[src/rtl/exec_pkg.sv]
// Shared encodings and payload types for the multi-cycle execute unit.
package exec_pkg;

  localparam int unsigned XLEN    = 32;
  localparam int unsigned OP_W    = 4;
  localparam int unsigned FU_W    = 2;
  localparam int unsigned SHAMT_W = 5;
  localparam int unsigned IMM_W   = 16;

  // ALU operation codes (fu_sel = ALU)
  localparam logic [OP_W-1:0] ALU_AND = 4'b0000;
  localparam logic [OP_W-1:0] ALU_OR  = 4'b0001;
  localparam logic [OP_W-1:0] ALU_ADD = 4'b0010;
  localparam logic [OP_W-1:0] ALU_SUB = 4'b0110;
  localparam logic [OP_W-1:0] ALU_SLT = 4'b0111;
  localparam logic [OP_W-1:0] ALU_NOR = 4'b1100;

  // Shift operation codes (fu_sel = SHIFT)
  localparam logic [OP_W-1:0] SH_SLL  = 4'b0000;
  localparam logic [OP_W-1:0] SH_SRL  = 4'b0001;
  localparam logic [OP_W-1:0] SH_SLLV = 4'b0010;
  localparam logic [OP_W-1:0] SH_SRLV = 4'b0011;

  // Functional-unit select codes; 2'b11 is illegal
  localparam logic [FU_W-1:0] FU_ALU   = 2'b00;
  localparam logic [FU_W-1:0] FU_SHIFT = 2'b01;
  localparam logic [FU_W-1:0] FU_LUI   = 2'b10;

  typedef enum logic [1:0] {
    ST_IDLE  = 2'b00,
    ST_SHIFT = 2'b01,
    ST_HOLD  = 2'b10
  } state_t;

  // Registered writeback payload
  typedef struct packed {
    logic [XLEN-1:0] result;
    logic            zero;
    logic            ovf;
    logic            err;
  } exec_out_t;

endpackage

[src/rtl/exec_shifter.sv]
// Iterative logical shifter: moves up to STEP bits per step until the count is exhausted.
module exec_shifter
  import exec_pkg::*;
#(
  parameter int unsigned DATA_W = 32,
  parameter int unsigned STEP   = 1
) (
  input  logic               clk_i,
  input  logic               rst_n,
  input  logic               start_i,
  input  logic               step_i,
  input  logic               left_i,
  input  logic [SHAMT_W-1:0] amount_i,
  input  logic [DATA_W-1:0]  operand_i,
  output logic [DATA_W-1:0]  next_c,
  output logic               done_c
);

  logic [DATA_W-1:0]  opnd_q;
  logic [SHAMT_W-1:0] rem_q;
  logic [SHAMT_W-1:0] step_amt;
  logic               left_q;

  // Per-step amount, shifted value, and "this step finishes the shift" flag
  always_comb begin
    step_amt = (rem_q < SHAMT_W'(STEP)) ? rem_q : SHAMT_W'(STEP);
    next_c   = left_q ? (opnd_q << step_amt) : (opnd_q >> step_amt);
    done_c   = (rem_q <= SHAMT_W'(STEP));
  end

  // Operand, remaining count and direction registers
  always_ff @(posedge clk_i or negedge rst_n) begin
    if (!rst_n) begin
      opnd_q <= '0;
      rem_q  <= '0;
      left_q <= 1'b0;
    end else if (start_i) begin
      opnd_q <= operand_i;
      rem_q  <= amount_i;
      left_q <= left_i;
    end else if (step_i && (rem_q != '0)) begin
      opnd_q <= next_c;
      rem_q  <= rem_q - step_amt;
    end
  end

endmodule

[src/rtl/exec_unit.sv]
// Multi-cycle execute unit: single-cycle ALU/lui, iterative shifter, valid/ready on both sides.
module exec_unit
  import exec_pkg::*;
#(
  parameter int unsigned DATA_W     = 32,
  parameter int unsigned SHIFT_STEP = 1
) (
  input  logic               clk_i,
  input  logic               rst_n,
  input  logic               in_valid_i,
  output logic               in_ready_o,
  input  logic [OP_W-1:0]    alu_op_i,
  input  logic [FU_W-1:0]    fu_sel_i,
  input  logic [DATA_W-1:0]  src1_i,
  input  logic [DATA_W-1:0]  src2_i,
  input  logic [SHAMT_W-1:0] shamt_i,
  input  logic [IMM_W-1:0]   imm_i,
  output logic               out_valid_o,
  input  logic               out_ready_i,
  output logic [DATA_W-1:0]  result_o,
  output logic               zero_o,
  output logic               ovf_o,
  output logic               err_o
);

  state_t             state_q, state_d;
  exec_out_t          out_q, out_d;
  logic               in_ready_q;
  logic               out_valid_q;
  logic               accept;

  logic [DATA_W-1:0]  sum, diff, alu_res;
  logic               alu_ovf, alu_err;

  logic               sh_legal, sh_left, sh_start, sh_step, sh_done;
  logic [SHAMT_W-1:0] sh_amt;
  logic [DATA_W-1:0]  sh_next;

  assign accept   = in_valid_i && in_ready_q;
  assign sh_legal = alu_op_i inside {SH_SLL, SH_SRL, SH_SLLV, SH_SRLV};
  assign sh_left  = (alu_op_i == SH_SLL) || (alu_op_i == SH_SLLV);
  assign sh_amt   = ((alu_op_i == SH_SLLV) || (alu_op_i == SH_SRLV)) ?
                    src1_i[SHAMT_W-1:0] : shamt_i;

  // Single-cycle ALU with signed-overflow detect for add/sub
  always_comb begin
    sum     = src1_i + src2_i;
    diff    = src1_i - src2_i;
    alu_res = '0;
    alu_ovf = 1'b0;
    alu_err = 1'b0;
    case (alu_op_i)
      ALU_AND: alu_res = src1_i & src2_i;
      ALU_OR:  alu_res = src1_i | src2_i;
      ALU_NOR: alu_res = ~(src1_i | src2_i);
      ALU_ADD: begin
        alu_res = sum;
        alu_ovf = (src1_i[DATA_W-1] == src2_i[DATA_W-1]) &&
                  (sum[DATA_W-1] != src1_i[DATA_W-1]);
      end
      ALU_SUB: begin
        alu_res = diff;
        alu_ovf = (src1_i[DATA_W-1] != src2_i[DATA_W-1]) &&
                  (diff[DATA_W-1] != src1_i[DATA_W-1]);
      end
      ALU_SLT: alu_res = DATA_W'($signed(src1_i) < $signed(src2_i));
      default: alu_err = 1'b1;
    endcase
  end

  exec_shifter #(
    .DATA_W (DATA_W),
    .STEP   (SHIFT_STEP)
  ) u_shifter (
    .clk_i     (clk_i),
    .rst_n     (rst_n),
    .start_i   (sh_start),
    .step_i    (sh_step),
    .left_i    (sh_left),
    .amount_i  (sh_amt),
    .operand_i (src2_i),
    .next_c    (sh_next),
    .done_c    (sh_done)
  );

  // Next-state and next-payload decode
  always_comb begin
    state_d  = state_q;
    out_d    = out_q;
    sh_start = 1'b0;
    sh_step  = 1'b0;
    case (state_q)
      ST_IDLE: begin
        if (accept) begin
          out_d   = '0;
          state_d = ST_HOLD;
          case (fu_sel_i)
            FU_ALU: begin
              out_d.result = alu_res;
              out_d.ovf    = alu_ovf;
              out_d.err    = alu_err;
            end
            FU_LUI: out_d.result = DATA_W'({imm_i, 16'h0000});
            FU_SHIFT: begin
              if (!sh_legal) begin
                out_d.err = 1'b1;
              end else if (sh_amt == '0) begin
                out_d.result = src2_i;
              end else begin
                sh_start = 1'b1;
                state_d  = ST_SHIFT;
              end
            end
            default: out_d.err = 1'b1;
          endcase
          out_d.zero = (out_d.result == '0);
        end
      end
      ST_SHIFT: begin
        sh_step = 1'b1;
        if (sh_done) begin
          state_d      = ST_HOLD;
          out_d.result = sh_next;
          out_d.zero   = (sh_next == '0);
        end
      end
      ST_HOLD: begin
        if (out_ready_i) state_d = ST_IDLE;
      end
      default: state_d = ST_IDLE;
    endcase
  end

  // State, payload and handshake registers
  always_ff @(posedge clk_i or negedge rst_n) begin
    if (!rst_n) begin
      state_q     <= ST_IDLE;
      out_q       <= '0;
      in_ready_q  <= 1'b1;
      out_valid_q <= 1'b0;
    end else begin
      state_q     <= state_d;
      out_q       <= out_d;
      in_ready_q  <= (state_d == ST_IDLE);
      out_valid_q <= (state_d == ST_HOLD);
    end
  end

  assign in_ready_o  = in_ready_q;
  assign out_valid_o = out_valid_q;
  assign result_o    = out_q.result;
  assign zero_o      = out_q.zero;
  assign ovf_o       = out_q.ovf;
  assign err_o       = out_q.err;

endmodule
[config.mk]
export PLATFORM = ihp-sg13g2
export DESIGN_NAME = exec_unit
export DESIGN_NICKNAME = d
export VERILOG_FILES = /design/src/rtl/exec_pkg.sv /design/src/rtl/exec_shifter.sv /design/src/rtl/exec_unit.sv
export SDC_FILE = /design/constraint.sdc
export NUM_CORES = 1
export LEC_CHECK = 0
export ABC_AREA = 0
export BUFFER_PORTS_ARGS = -buffer_cell sg13g2_buf_2
export CAP_MARGIN = 25
export CORE_ASPECT_RATIO = 2
export CORE_MARGIN = 24
export CORE_UTILIZATION = 40
export DETAILED_ROUTE_END_ITERATION = 16
export GPL_ROUTABILITY_DRIVEN = 0
export REMOVE_ABC_BUFFERS = 1
export SLEW_MARGIN = 20
export SYNTH_ARGS = -nofsm -noshare
export SYNTH_HDL_FRONTEND = slang
export SYNTH_SLANG_ARGS = --single-unit
[constraint.sdc]
create_clock -name clk_i -period 2.4 [get_ports clk_i]
set_input_delay 0.24 -clock clk_i [delete_from_list [all_inputs] [get_ports clk_i]]
set_output_delay 0.24 -clock clk_i [all_outputs]
set_load 0.05 [all_outputs]
Yosys cells after proc, flatten, opt, wreduce, memory -nomap -nowiden --
Index checks and enable logic that the tools add are counted.
Storage, ports and cells: input port bits 95, word-level logic and storage cells 92, output and inout bits 37, register bits 77
Operators by class: bitwise gates (word level) 3, mux-type cells 34, reduce and logical (&&, ||, !) cells 20, add/sub/neg operators 3, shifts and indexed selects 2, magnitude comparators 3, equal/unequal tests 17
Operators with widths (number):
- $mux 32 | 7
- $pmux 32 s6 | 1
- $pmux 32 s3 | 1
- $pmux 33 s2 | 1
- $logic_not 32->1 | 2
- $mux 35 | 1
- $mux 33 | 1
- $add 32x32->32 | 1
- $and 32x32->32 | 1
- $lt 32x32->1 | 1
- $not 32->32 | 1
- $or 32x32->32 | 1
- $shl 32x5->32 | 1
- $shr 32x5->32 | 1
- $sub 32x32->32 | 1
- $mux 5 | 4
- $mux 2 | 6
- $mux 1 | 9
- $eq 4x2->1 const B | 2
- $eq 4x3->1 const B | 2
- $eq 2x2->1 const B | 3
- $logic_not 2->1 | 3
- $pmux 2 s3 | 1
- $reduce_or 6->1 | 1
- 20 further kinds | 29

Longest topological paths before layout --
Gate-level depths: netlist of the first run.
depth in word-level cells 12, mapped depth 21, gate-level depth less buffers 15

By module --
From an unflattened synthesis of the first run, not the netlist that was laid out.
Second synthesis, totals: cells, all modules 1729, area total of the unflattened synthesis 19685.4 µm²
Modules (own cells, without submodules):
- exec_unit | seq. area each 1861.6 µm², times used 1, cells an instance 1383, area each 14899.2 µm²
- exec_shifter | seq. area each 1861.6 µm², times used 1, cells an instance 346, area each 4786.3 µm²

Worst setup path after synthesis of the first run --
Ideal clock, no wire load.
path kind input -> register, start input src1_i[9], end register out_q, in the netlist zero_o, data required time 2.271 ns, cell stages on the path 21, path buffers 6, setup slack -0.155 ns, data arrival time 2.426 ns, library setup time 0.129 ns, cell sequence buf_4 nand2_2 o21ai_1 buf_4 a221oi_1 buf_4 or2_1 buf_4 and3_1 a22oi_1 buf_4 a21oi_2 o21ai_1 buf_4 mux2_1 o21ai_1 nand4_1 a221oi_1 and4_1 nand4_1 o21ai_1
Between the ends: cells in the longest elaborated chain, start to end 9, elaborated cells on any way between the ends 13, classes of those cells add/sub: 2; order compare: 1; mux: 6; bitwise: 3; reduce/logical: 1
RTL lines:
- from (decl) | line exec_unit.sv:14 | input logic [DATA_W-1:0] src1_i,
- parallel branches: the longest is 2 deep, another holds $sub 32x32->32
- $pmux 32 s6 (*) | line exec_unit.sv:52 | case (alu_op_i)
- $pmux 32 s3 (*) | line exec_unit.sv:97 | case (fu_sel_i)
- $mux 32 (*) | line exec_unit.sv:94 | if (accept) begin
- $mux 32 (*) | line exec_unit.sv:92 | case (state_q)
- $logic_not 32->1 (*) | line exec_unit.sv:116 | out_d.zero = (out_d.result == '0);
- $mux 35 (*) | line exec_unit.sv:94
- $pmux 33 s2 (*) | line exec_unit.sv:92
- to (signal assigned) | line exec_unit.sv:143 | out_q <= out_d;
- to (decl) | line exec_unit.sv:27 | exec_out_t out_q, out_d;
Mark *: on every way between the ends. The select of a mux whose other input is x is not followed. A chain may end at the register's enable or synchronous reset.

Worst setup path after layout of the first run --
start input src2_i[0], end register out_q, in the netlist zero_o
Between the ends: cells in the longest elaborated chain, start to end 9, elaborated cells on any way between the ends 15, classes of those cells add/sub: 2; order compare: 1; mux: 8; bitwise: 3; reduce/logical: 1
RTL lines:
- from (decl) | line exec_unit.sv:15 | input logic [DATA_W-1:0] src2_i,
- parallel branches: the longest is 3 deep, another holds $sub 32x32->32
- $pmux 32 s3 (*) | line exec_unit.sv:97
- $mux 32 (*) | line exec_unit.sv:94
- $mux 32 (*) | line exec_unit.sv:92
- $logic_not 32->1 (*) | line exec_unit.sv:116
- $mux 35 (*) | line exec_unit.sv:94
- $pmux 33 s2 (*) | line exec_unit.sv:92
Marks and branches as above.

==> metrics.md, run 1 <==
| Metric | Value |
|---|---|
| Outcome | `complete, but fails checks` |
| Failing checks | `setup timing` |
| Cell taking the most area after synthesis | `dfrbpq_1` |
| Share of cells above drive strength 1 | `0.1395` |
| H-tree lvl count | `4` |
| Setup tns final | `-1458 ps` |
| Syn Area/Cell | `11.64 um^2` |
| Initial Utilization | `0.4068` |
| Pwr per Cell Area | `306.7 nW/um^2` |
| Drt initial violations | `1338` |
| Root buffer cell | `buf_16` |
| Area delta synth->final | `26.17%` |
| Die span in x | `205.5 um` |
| Total Routing Usage GR | `0.1096` |
| DIE AREA | `74620 um^2` |
| Iteration count of the initial detailed-routing pass | `5` |
| Worst hold path startpoint | `src2_i[0]` |
| Cts bufs inserted | `25` |
| Most common cell after layout, fill and taps aside | `buf_1` |
| R2R Setup Slk | `240 ps` |
| Worst EP arrival | `2830 ps` |
| Synth cell types | `42` |
| First-pass GRT wire length | `93610 um` |
| Hold Vio Cnt, Final | `0` |
| Worst r2r dst | `zero_o` |
| Upper clock frequency limit | `366.8 MHz` |
| Final wirelength | `62690 um` |
| Cells after Synth | `1706` |
| CORE AREA | `48800 um^2` |
| YS warnings | `1` |
| Worst setup SP type | `primary input` |
| Final Max Slew Viols | `0` |
| Worst r2r src | `in_ready_o` |
| Net count, final | `2329` |
| Unrepaired setup endpoints after global routing | `yes` |
| Max Fanout on Critical Path | `5` |
| R2r worst-path depth | `14` |
| Via count | `14798` |
| Max VDD drop | `8.546 mV` |
| Fin crit share | `1.136` |
| IO buf count | `131` |
| Setup CP Type | `in -> reg` |
| Tap cell count | `0` |
| Top cell type's share of synthesized area | `0.1876` |
| Drt wl/cell | `28.04 um` |
| Hold Path Class | `in -> reg` |
| Fin Hold WS | `248.3 ps` |
| Diode count | `0` |
| CTS tree | `built` |
| CP required | `2500 ps` |
| Hold depth | `4` |
| Max transition margin | `0.8726` |
| Overflow after GRT | `0` |
| IO Count | `132` |
| Commonest cells after routing, fill and taps aside | `buf_1 (493), o21ai_1 (198), buf_2 (190)` |
| # Max-Cap Violations | `0` |
| DP Area | `23040 um^2` |
| Largest net degree at the start of global routing | `9` |
| Max-fanout violation count | `0` |
| Cell Area, Synth | `19850 um^2` |
| Final Power | `7.683 mW` |
| Ys flop type | `dfrbpq_1` |
| Ranking of synthesized cells by area | `dfrbpq_1 (19%), o21ai_1 (9.0%), mux2_1 (7.4%), nand2_1 (6.7%), a21oi_1 (5.9%)` |
| # DRC | `0` |
| Worst-Skew Late Latency | `240 ps` |
| Clock Path Buffers | `3` |
| Fin crit period | `2727 ps` |
| Number of global-route vias before repair | `13458` |
| #FFs+latches synth | `76` |
| Seq/Total Area, Yosys | `0.1876` |
| TritonCTS Sinks | `76` |
| Die Ht | `363.1 um` |
| Dpl hpwl | `52700 um` |
| Post-route cell area | `25050 um^2` |
| Clk slew on worst S/H paths | `20 ps` |
| Antenna violations before repair | `0` |
| Leak | `1600 nW` |
| Critical Path End Type | `flop` |
| DR vias/cell | `6.618` |
| Worst Max-Slew Pin Slew | `319.4 ps` |
| Site Rows | `82` |
| Final Skew | `4.906 ps` |
| Final setup vio count | `9` |
| Setup WS post-layout | `-326.6 ps` |
| DRT antenna net count | `0` |
| Post-cts hold buffer count | `0` |
| WHS Endpoint | `u_shifter.opnd_q[0]` |
==> how the worst max path moves through the flow <==
stage / endpoint / slack [ps] / start
detailed placement: zero_o / -780 / src2_i[0]
CTS: zero_o / -210 / src1_i[0]
global route: zero_o / -440 / src2_i[0]
floorplan: u_shifter.rem_q[3] / -970 / alu_op_i[2]
global placement: zero_o / -720 / src2_i[0]
finish: zero_o / -330 / src2_i[0]
==> cells in the mapped netlist, types with 30 or more instances <==
| cell | n |
|---|---|
| nor2b_1 | 36 |
| buf_4 | 32 |
| a21oi_1 | 129 |
| inv_1 | 72 |
| a221oi_1 | 53 |
| nand3_1 | 66 |
| dfrbpq_1 | 76 |
| a22oi_1 | 59 |
| nand4_1 | 35 |
| and2_1 | 36 |
| buf_1 | 140 |
| mux2_1 | 81 |
| buf_2 | 30 |
| nor2_1 | 141 |
| a21o_1 | 53 |
| nand2b_1 | 37 |
| nor3_1 | 52 |
| o21ai_1 | 198 |
| nand2_1 | 184 |
==> cells by family (layout without fill, tap and decap cells) <==
group	count (synthesis)	in the layout	synth area share
compound gates	499	499	0.2595
flops	76	76	0.1876
buf+inv	298	828	0.1346
mux	81	81	0.07404
xor+xnor	31	31	0.02267
simple gates	721	721	0.3216
==> area by class of cell <==
type,count,area [um^2]
clock buffers,25,1134
clock inverters,4,21.77
fillers,3062,23750
inverters,77,439.1
multi-input cells,1332,13570
flip-flops and latches,76,3723
repair buffers,722,6165
==> flip-flops by register name (all words and copies together), names as in the netlist <==
signal	flops
state_q	1
err_o	1
out_valid_o	1
ovf_o	1
u_shifter.left_q	1
in_ready_o	1
u_shifter.opnd_q	32
u_shifter.rem_q	5
result_o	32
zero_o	1
==> per-layer routing <==
metal | GRT usage | wire (um) | vias to the layer above
Metal1 | - | - | 7090
Metal2 | 0.2863 | 29730 | 6666
Metal3 | 0.1434 | 23600 | 1031
Metal4 | 0.02679 | 9315 | 11
Metal5 | 0 | 39 | -
==> critical path, cell delays in order <==
cell      delay, ps
buf_16           50
nor2b_2         120
o21ai_1          90
o21ai_1         110
buf_2           120
o21ai_1         110
buf_1           120
and3_2          110
nor4_2          250
nor3_1           90
or2_1           120
a221oi_1        140
buf_2           150
nand4_1         130
nor4_2          260
buf_2           150
and2_1           90
and4_1          140
nand4_1          90
o21ai_1         110
==> report_power, final <==
group / switching, mW / internal [mW]
combinational: 1.68 / 1.28
clock: 0.519 / 1.52
sequential: 0.269 / 2.42
==> what timing repair did <==
item / in CTS / in global routing
setup endpoints to repair: 9 / 11
pin swaps: 52 / 38
gates resized for setup: 42 / 17
setup buffers: 46 / 14
endpoints found under the hold margin: 0 / 0
==> metrics by stage <==
step | setup WS [ps] | utilization | std cells
4_1_cts | -212.7 | 0.5100 | 2224
5_1_grt | -439.7 | 0.5133 | 2236
3_3_place_gp | -718.7 | 0.4722 | 2150
2_1_floorplan | -967.2 | - | 1485
3_5_place_dp | -784.1 | 0.4722 | 2150
6_report | -326.6 | 0.5133 | 2236
Power figures use the tool's default switching activity.
==> run 2, diff against run 1 <==
==> constraint.sdc (replaced) <==
create_clock -name clk_i -period 3.2 [get_ports clk_i]
set_input_delay 0.32 -clock clk_i [delete_from_list [all_inputs] [get_ports clk_i]]
set_output_delay 0.32 -clock clk_i [all_outputs]
set_load 0.05 [all_outputs]
==> metrics.md, run 2 (same netlist as run 1, synthesis figures left out) <==
| Metric | Value |
|---|---|
| Site Rows | `82 (unchanged)` |
| Clock network power share | `0.210 (was 0.265)` |
| Core Util, Final | `0.4340 (was 0.5133)` |
| Upper clock frequency limit | `328.8 MHz` |
| Worst Setup SP | `src1_i[5] (was src2_i[0])` |
| # DRC | `0 (unchanged)` |
| Setup tns final | `0 ps (was -1458 ps)` |
| Via count | `13053 (was 14798)` |
| Hold Vio Cnt, Final | `0 (unchanged)` |
| Worst Max-Slew Pin Slew | `561.5 ps (was 319.4 ps)` |
| Tap cell count | `0 (unchanged)` |
| H-tree lvl count | `4 (unchanged)` |
| Die Ht | `363.1 um (unchanged)` |
| Worst-Skew Late Latency | `220 ps (was 240 ps)` |
| Max-fanout violation count | `1 (was 0)` |
| CTS tree | `built (unchanged)` |
| Leak | `1791 nW (was 1600 nW)` |
| Commonest cells after routing, fill and taps aside | `o21ai_1 (198), buf_1 (195), nand2_1 (184) (was buf_1 (493), o21ai_1 (198), buf_2 (190))` |
| IO Count | `132 (unchanged)` |
| Final setup vio count | `0 (was 9)` |
| Initial Utilization | `0.4068 (unchanged)` |
| Worst setup SP type | `primary input (unchanged)` |
| Psw | `1.693 mW (was 2.468 mW)` |
| Overflow after GRT | `0 (unchanged)` |
| Outcome | `complete, but fails checks (unchanged)` |
| Final wirelength | `57980 um (was 62690 um)` |
| Drt wl/cell | `31.38 um (was 28.04 um)` |
| Diode count | `0 (unchanged)` |
| Setup CP Type | `in -> reg (unchanged)` |
| Internal | `3.400 mW (was 5.214 mW)` |
| R2r worst-path depth | `10 (was 14)` |
| Fin Hold WS | `277.5 ps (was 248.3 ps)` |
| Hold Path Class | `reg -> reg (was in -> reg)` |
| Fin crit period | `3042 ps` |
| Pre-CTS setup slack | `-129.0 ps (was -784.1 ps)` |
| Most common cell after layout, fill and taps aside | `o21ai_1 (was buf_1)` |
| DRT antenna net count | `0 (unchanged)` |
| Failing checks | `fanout limit (was setup timing)` |
| Net Sw Frac | `0.3323 (was 0.3212)` |
| CP required | `3290 ps (was 2500 ps)` |
| DIE AREA | `74620 um^2 (unchanged)` |
| First-pass GRT wire length | `85040 um (was 93610 um)` |
| Fin crit share | `0.9506` |
| Critical Path End Type | `flop (unchanged)` |
| Fillers | `3232 (was 3062)` |
| Antenna violations before repair | `0 (unchanged)` |
| TritonCTS Sinks | `76 (unchanged)` |
| R2R Setup Slk | `790 ps (was 240 ps)` |
| Worst hold path startpoint | `result_o[24] (was src2_i[0])` |
| Drt initial violations | `1189 (was 1338)` |
| Final Max Slew Viols | `0 (unchanged)` |
| Worst EP arrival | `3130 ps (was 2830 ps)` |
| Max transition margin | `0.7760 (was 0.8726)` |
| Largest net degree at the start of global routing | `17 (was 9)` |
| Seq pwr share | `0.394 (was 0.350)` |
| CORE AREA | `48800 um^2 (unchanged)` |
| Worst r2r src | `u_shifter.rem_q[3] (was in_ready_o)` |
| Root buffer cell | `buf_16 (unchanged)` |
| Max Fanout on Critical Path | `6 (was 5)` |
| Clk slew on worst S/H paths | `20 ps (about the same)` |
| Cts bufs inserted | `17 (was 25)` |
| IO buf count | `131 (unchanged)` |
| Share of cells above drive strength 1 | `0.1098 (was 0.1395)` |
| Net count, final | `1941 (was 2329)` |
| Dpl hpwl | `49610 um (was 52700 um)` |
| Clock Path Buffers | `2 (was 3)` |
| Max VDD drop | `10.27 mV (was 8.546 mV)` |
| Setup WS post-layout | `158.2 ps (was -326.6 ps)` |
| Hold depth | `2 (was 4)` |
| DR vias/cell | `7.063 (was 6.618)` |
| Pwr per Cell Area | `240.6 nW/um^2 (was 306.7 nW/um^2)` |
| Total Routing Usage GR | `0.1013 (was 0.1096)` |
| Number of global-route vias before repair | `11797 (was 13458)` |
| Post-route cell area | `21180 um^2 (was 25050 um^2)` |
| # Max-Cap Violations | `0 (unchanged)` |
| Final Skew | `8.357 ps (was 4.906 ps)` |
| Die span in x | `205.5 um (unchanged)` |
| DP Area | `20360 um^2 (was 23040 um^2)` |
| Iteration count of the initial detailed-routing pass | `5 (unchanged)` |
| Comb power frac | `0.396 (was 0.385)` |
| Area delta synth->final | `6.690% (was 26.17%)` |
[run 2: routing by layer]
| metal | vias up | GRT usage | routed length (um) |
|---|---|---|---|
| Metal5 | - | 0 | 16 |
| Metal4 | 6 | 0.01667 | 8083 |
| Metal3 | 855 | 0.1356 | 22530 |
| Metal2 | 5895 | 0.2685 | 27360 |
| Metal1 | 6297 | - | - |
[run 2: critical path: stages]
cell      delay, ps
buf_2            90
buf_1           170
inv_1           130
a221oi_1        190
a221oi_1         90
nor2_1          180
a221oi_1        190
buf_2           140
buf_1           110
and3_1          100
a221oi_1        160
o21ai_1         140
nor4_1          190
nand4_1         160
nor4_2          170
buf_2           130
and2_1           90
and4_1          160
nand4_1         120
o21ai_1          90
[run 2: per-stage QoR]
stage                     instances  total power [mW]
after floorplan                1485             3.332
after global placement         1825             3.989
after detailed placement       1825             4.016
after CTS                      1846             5.107
after global routing           1848             5.358
final                          1848             5.095
[run 2: power by group through the flow]
stage          Clock, mW  Combinational [mW]  Sequential (mW)
3_3_place_gp           0                1.98             2.01
4_1_cts             1.09                2.01             2.01
3_5_place_dp           0                2.00             2.02
2_1_floorplan          0                1.14             2.19
6_report            1.07                2.02             2.01
5_1_grt             1.13                2.19             2.04
[run 2: cell type report]
cell class                 count  area, um^2  area share
clock buffer                  17       771.1     0.03641
clock inverter                 4       21.77    0.001028
inverter                      77       428.2     0.02022
multi-input combinational   1332       13470      0.6359
sequential                    76        3723      0.1758
timing repair buffer         342        2769      0.1307
[run 2: final timing paths]
| kind | end |
|---|---|
| max | zero_o |
| min | result_o[24] |
| max reg2reg | zero_o |
| min reg2reg | result_o[24] |
| max in group asynchronous | result_o[12] |
| min in group asynchronous | u_shifter.opnd_q[24] |
[run 2: repair_timing]
action / CTS / global route
setup buffers: 0 / 2
resized for setup: 0 / 1
endpoints found under the setup margin: 0 / 1
hold buffers: 0 / 0
==> run 3, diff against run 2 <==
--- a/config.mk
+++ b/config.mk
@@ -6,13 +6,14 @@
 export NUM_CORES = 1
 export LEC_CHECK = 0
 export ABC_AREA = 0
-export BUFFER_PORTS_ARGS = -buffer_cell sg13g2_buf_2
 export CAP_MARGIN = 25
 export CORE_ASPECT_RATIO = 2
 export CORE_MARGIN = 24
-export CORE_UTILIZATION = 40
+export CORE_UTILIZATION = 50
 export DETAILED_ROUTE_END_ITERATION = 16
+export DONT_BUFFER_PORTS = 1
 export GPL_ROUTABILITY_DRIVEN = 0
+export PLACE_DENSITY = 0.65
 export REMOVE_ABC_BUFFERS = 1
 export SLEW_MARGIN = 20
 export SYNTH_ARGS = -nofsm -noshare
==> metrics.md, run 3 (same netlist as run 1, synthesis figures left out) <==
| Metric | Value |
|---|---|
| Worst r2r dst | `zero_o (unchanged)` |
| Final setup vio count | `0 (unchanged)` |
| Crit path max-delay cell type | `a221oi_1 (unchanged)` |
| Site Rows | `73 (was 82)` |
| R2R Setup Slk | `700 ps (was 790 ps)` |
| DIE AREA | `62300 um^2 (was 74620 um^2)` |
| TritonCTS Sinks | `76 (unchanged)` |
| Outcome | `finished, final reports clean (was complete, but fails checks)` |
| Diode count | `0 (unchanged)` |
| Final wirelength | `54860 um (was 57980 um)` |
| Die span in x | `188.9 um (was 205.5 um)` |
| # DRC | `0 (unchanged)` |
| Post-route cell area | `19300 um^2 (was 21180 um^2)` |
| Commonest cells after routing, fill and taps aside | `o21ai_1 (198), nand2_1 (184), nor2_1 (141) (was o21ai_1 (198), buf_1 (195), nand2_1 (184))` |
| Worst Setup SP | `src2_i[16] (was src1_i[5])` |
| Via count | `12320 (was 13053)` |
| Largest stage delay, worst path | `390 ps (was 190 ps)` |
| CP required | `3360 ps (was 3290 ps)` |
| Root buffer cell | `buf_8 (was buf_16)` |
| Largest net degree at the start of global routing | `77 (was 17)` |
| Post-cts hold buffer count | `0 (unchanged)` |
| Pre-CTS setup slack | `-7.249 ps (was -129.0 ps)` |
| Overflow after GRT | `0 (unchanged)` |
| Share of cells above drive strength 1 | `0.04156 (was 0.1098)` |
| Critical Path End Type | `flop (unchanged)` |
| Setup WS post-layout | `250.1 ps (was 158.2 ps)` |
| Total Routing Usage GR | `0.1152 (was 0.1013)` |
| Cell family with most CP delay | `compound AO/OA/AOI/OAI gates (was simple AND/OR/NAND/NOR gates)` |
| Hold Path Class | `in -> async (was reg -> reg)` |
| R2r worst-path depth | `11 (was 10)` |
| H-tree lvl count | `4 (unchanged)` |
| PostCTS Resize Cnt | `0 (unchanged)` |
| Iteration count of the initial detailed-routing pass | `5 (unchanged)` |
| Pwr per Cell Area | `251.9 nW/um^2 (was 240.6 nW/um^2)` |
| Worst EP arrival | `3110 ps (was 3130 ps)` |
| Seq pwr share | `0.465 (was 0.394)` |
| Area delta synth->final | `-2.787% (was 6.690%)` |
| Max-fanout violation count | `0 (was 1)` |
| Net count, final | `1729 (was 1941)` |
| Setup CP Type | `in -> reg (unchanged)` |
| First-pass GRT wire length | `81080 um (was 85040 um)` |
| DRT antenna net count | `0 (unchanged)` |
| DR vias/cell | `7.531 (was 7.063)` |
| Tap cell count | `0 (unchanged)` |
| Leak | `1277 nW (was 1791 nW)` |
| # Max-Cap Violations | `0 (unchanged)` |
| Final Max Slew Viols | `0 (unchanged)` |
| Core Util, Final | `0.4973 (was 0.4340)` |
| Worst-Skew Late Latency | `290 ps (was 220 ps)` |
| Most common cell after layout, fill and taps aside | `o21ai_1 (unchanged)` |
| Dpl hpwl | `44810 um (was 49610 um)` |
| Worst setup path endpoint | `zero_o (unchanged)` |
| Die Ht | `329.8 um (was 363.1 um)` |
| Hold Vio Cnt, Final | `0 (unchanged)` |
| Most used cell, CP | `a221oi_1 (unchanged)` |
| DP Area | `18510 um^2 (was 20360 um^2)` |
| Cts bufs inserted | `25 (was 17)` |
| Fin crit period | `2950 ps (was 3042 ps)` |
| Max VDD drop | `4.556 mV (was 10.27 mV)` |
| Fin crit share | `0.9218 (was 0.9506)` |
| Drt wl/cell | `33.53 um (was 31.38 um)` |
| Drt initial violations | `1078 (was 1189)` |
| Instance count on the critical path | `16 (was 20)` |
| Number of global-route vias before repair | `11158 (was 11797)` |
| CORE AREA | `38810 um^2 (was 48800 um^2)` |
| Postcts setup bufs | `0 (unchanged)` |
| Antenna violations before repair | `0 (unchanged)` |
| Clock network power share | `0.224 (was 0.210)` |
| Initial Utilization | `0.5116 (was 0.4068)` |
| Clock Path Buffers | `3 (was 2)` |
| Net Sw Frac | `0.3282 (was 0.3323)` |
| Unrepaired setup endpoints after global routing | `no` |
| IO buf count | `0 (was 131)` |
| Worst r2r src | `u_shifter.rem_q[3] (unchanged)` |
| Buffers plus inverters on the worst setup path | `1 (was 6)` |
| Internal | `3.265 mW (was 3.400 mW)` |
| CTS tree | `built (unchanged)` |
| Worst Max-Slew Pin Slew | `536.8 ps (was 561.5 ps)` |
| Upper clock frequency limit | `339.0 MHz (was 328.8 MHz)` |
| Max transition margin | `0.7859 (was 0.7760)` |
| CP Cell Sequence | `xor2_1 -> and3_2 -> a221oi_1 -> nor2_1 -> a221oi_1 -> a221oi_1 -> o21ai_1 -> nand3_1 -> a221oi_1 -> nand4_1 -> nor4_1 -> buf_1 -> and2_1 -> and4_1 -> nand4_1 -> o21ai_1 (was buf_2 -> buf_1 -> inv_1 -> a221oi_1 -> a221oi_1 -> nor2_1 -> a221oi_1 -> buf_2 -> buf_1 -> and3_1 -> a221oi_1 -> o21ai_1 -> nor4_1 -> nand4_1 -> nor4_2 -> buf_2 -> and2_1 -> and4_1 -> nand4_1 -> o21ai_1)` |
| Clk slew on worst S/H paths | `30 ps (was 20 ps)` |
| Final Skew | `7.680 ps (was 8.357 ps)` |
| Max Fanout on Critical Path | `8 (was 6)` |
| IO Count | `132 (unchanged)` |
| Worst setup SP type | `primary input (unchanged)` |
| Comb power frac | `0.311 (was 0.396)` |
| Psw | `1.595 mW (was 1.693 mW)` |
| Setup tns final | `0 ps (unchanged)` |
==> run 3: changes by cell type in the layout (fill, tap and decap cells not counted), sizes merged <==
cell / previous run / this run
buf: 359 / 147
==> run 3: area by class of cell <==
type,instances,area [um^2]
fillers,2458,19510
repair buffers,122,905.4
clock buffers,25,763.9
multi-input cells,1332,13460
inverters,77,428.2
clock inverters,4,21.77
flip-flops and latches,76,3723
==> run 3: power by group through the flow <==
stage / combinational, mW / clock (mW) / sequential [mW]
after floorplan: 1.14 / 0 / 2.19
after global placement: 1.47 / 0 / 2.28
after detailed placement: 1.48 / 0 / 2.28
after CTS: 1.49 / 1.09 / 2.27
after global routing: 1.65 / 1.14 / 2.31
final: 1.51 / 1.09 / 2.26
==> run 3: how the worst min path moves through the flow <==
| stage | start | to | slack (ps) | cells after the start |
|---|---|---|---|---|
| CTS | src2_i[31] | u_shifter.opnd_q[31] | 100 | 2 |
| global placement | u_shifter.rem_q[4] | u_shifter.rem_q[4] | 310 | 2 |
| finish | rst_n | u_shifter.opnd_q[12] | 130 | 0 |
| global route | src2_i[30] | u_shifter.opnd_q[30] | 110 | 2 |
| floorplan | u_shifter.rem_q[4] | u_shifter.rem_q[4] | 290 | 2 |
| detailed placement | u_shifter.rem_q[4] | u_shifter.rem_q[4] | 320 | 2 |
==> run 3: metal layers <==
layer   GRT usage  wire length [um]  part of all wire
Metal2     0.2975             26140              0.48
Metal3     0.1575             21860              0.40
Metal4    0.02542              6812              0.12
Metal5          0                48           0.00087
==> run 3: stage by stage <==
step	cells	power [mW]	hold slack [ps]
after floorplan	1485	3.332	289.7
after global placement	1607	3.744	312.3
after detailed placement	1607	3.765	315.9
after CTS	1636	4.854	102.6
after global routing	1636	5.103	106.3
final	1636	4.862	127.1
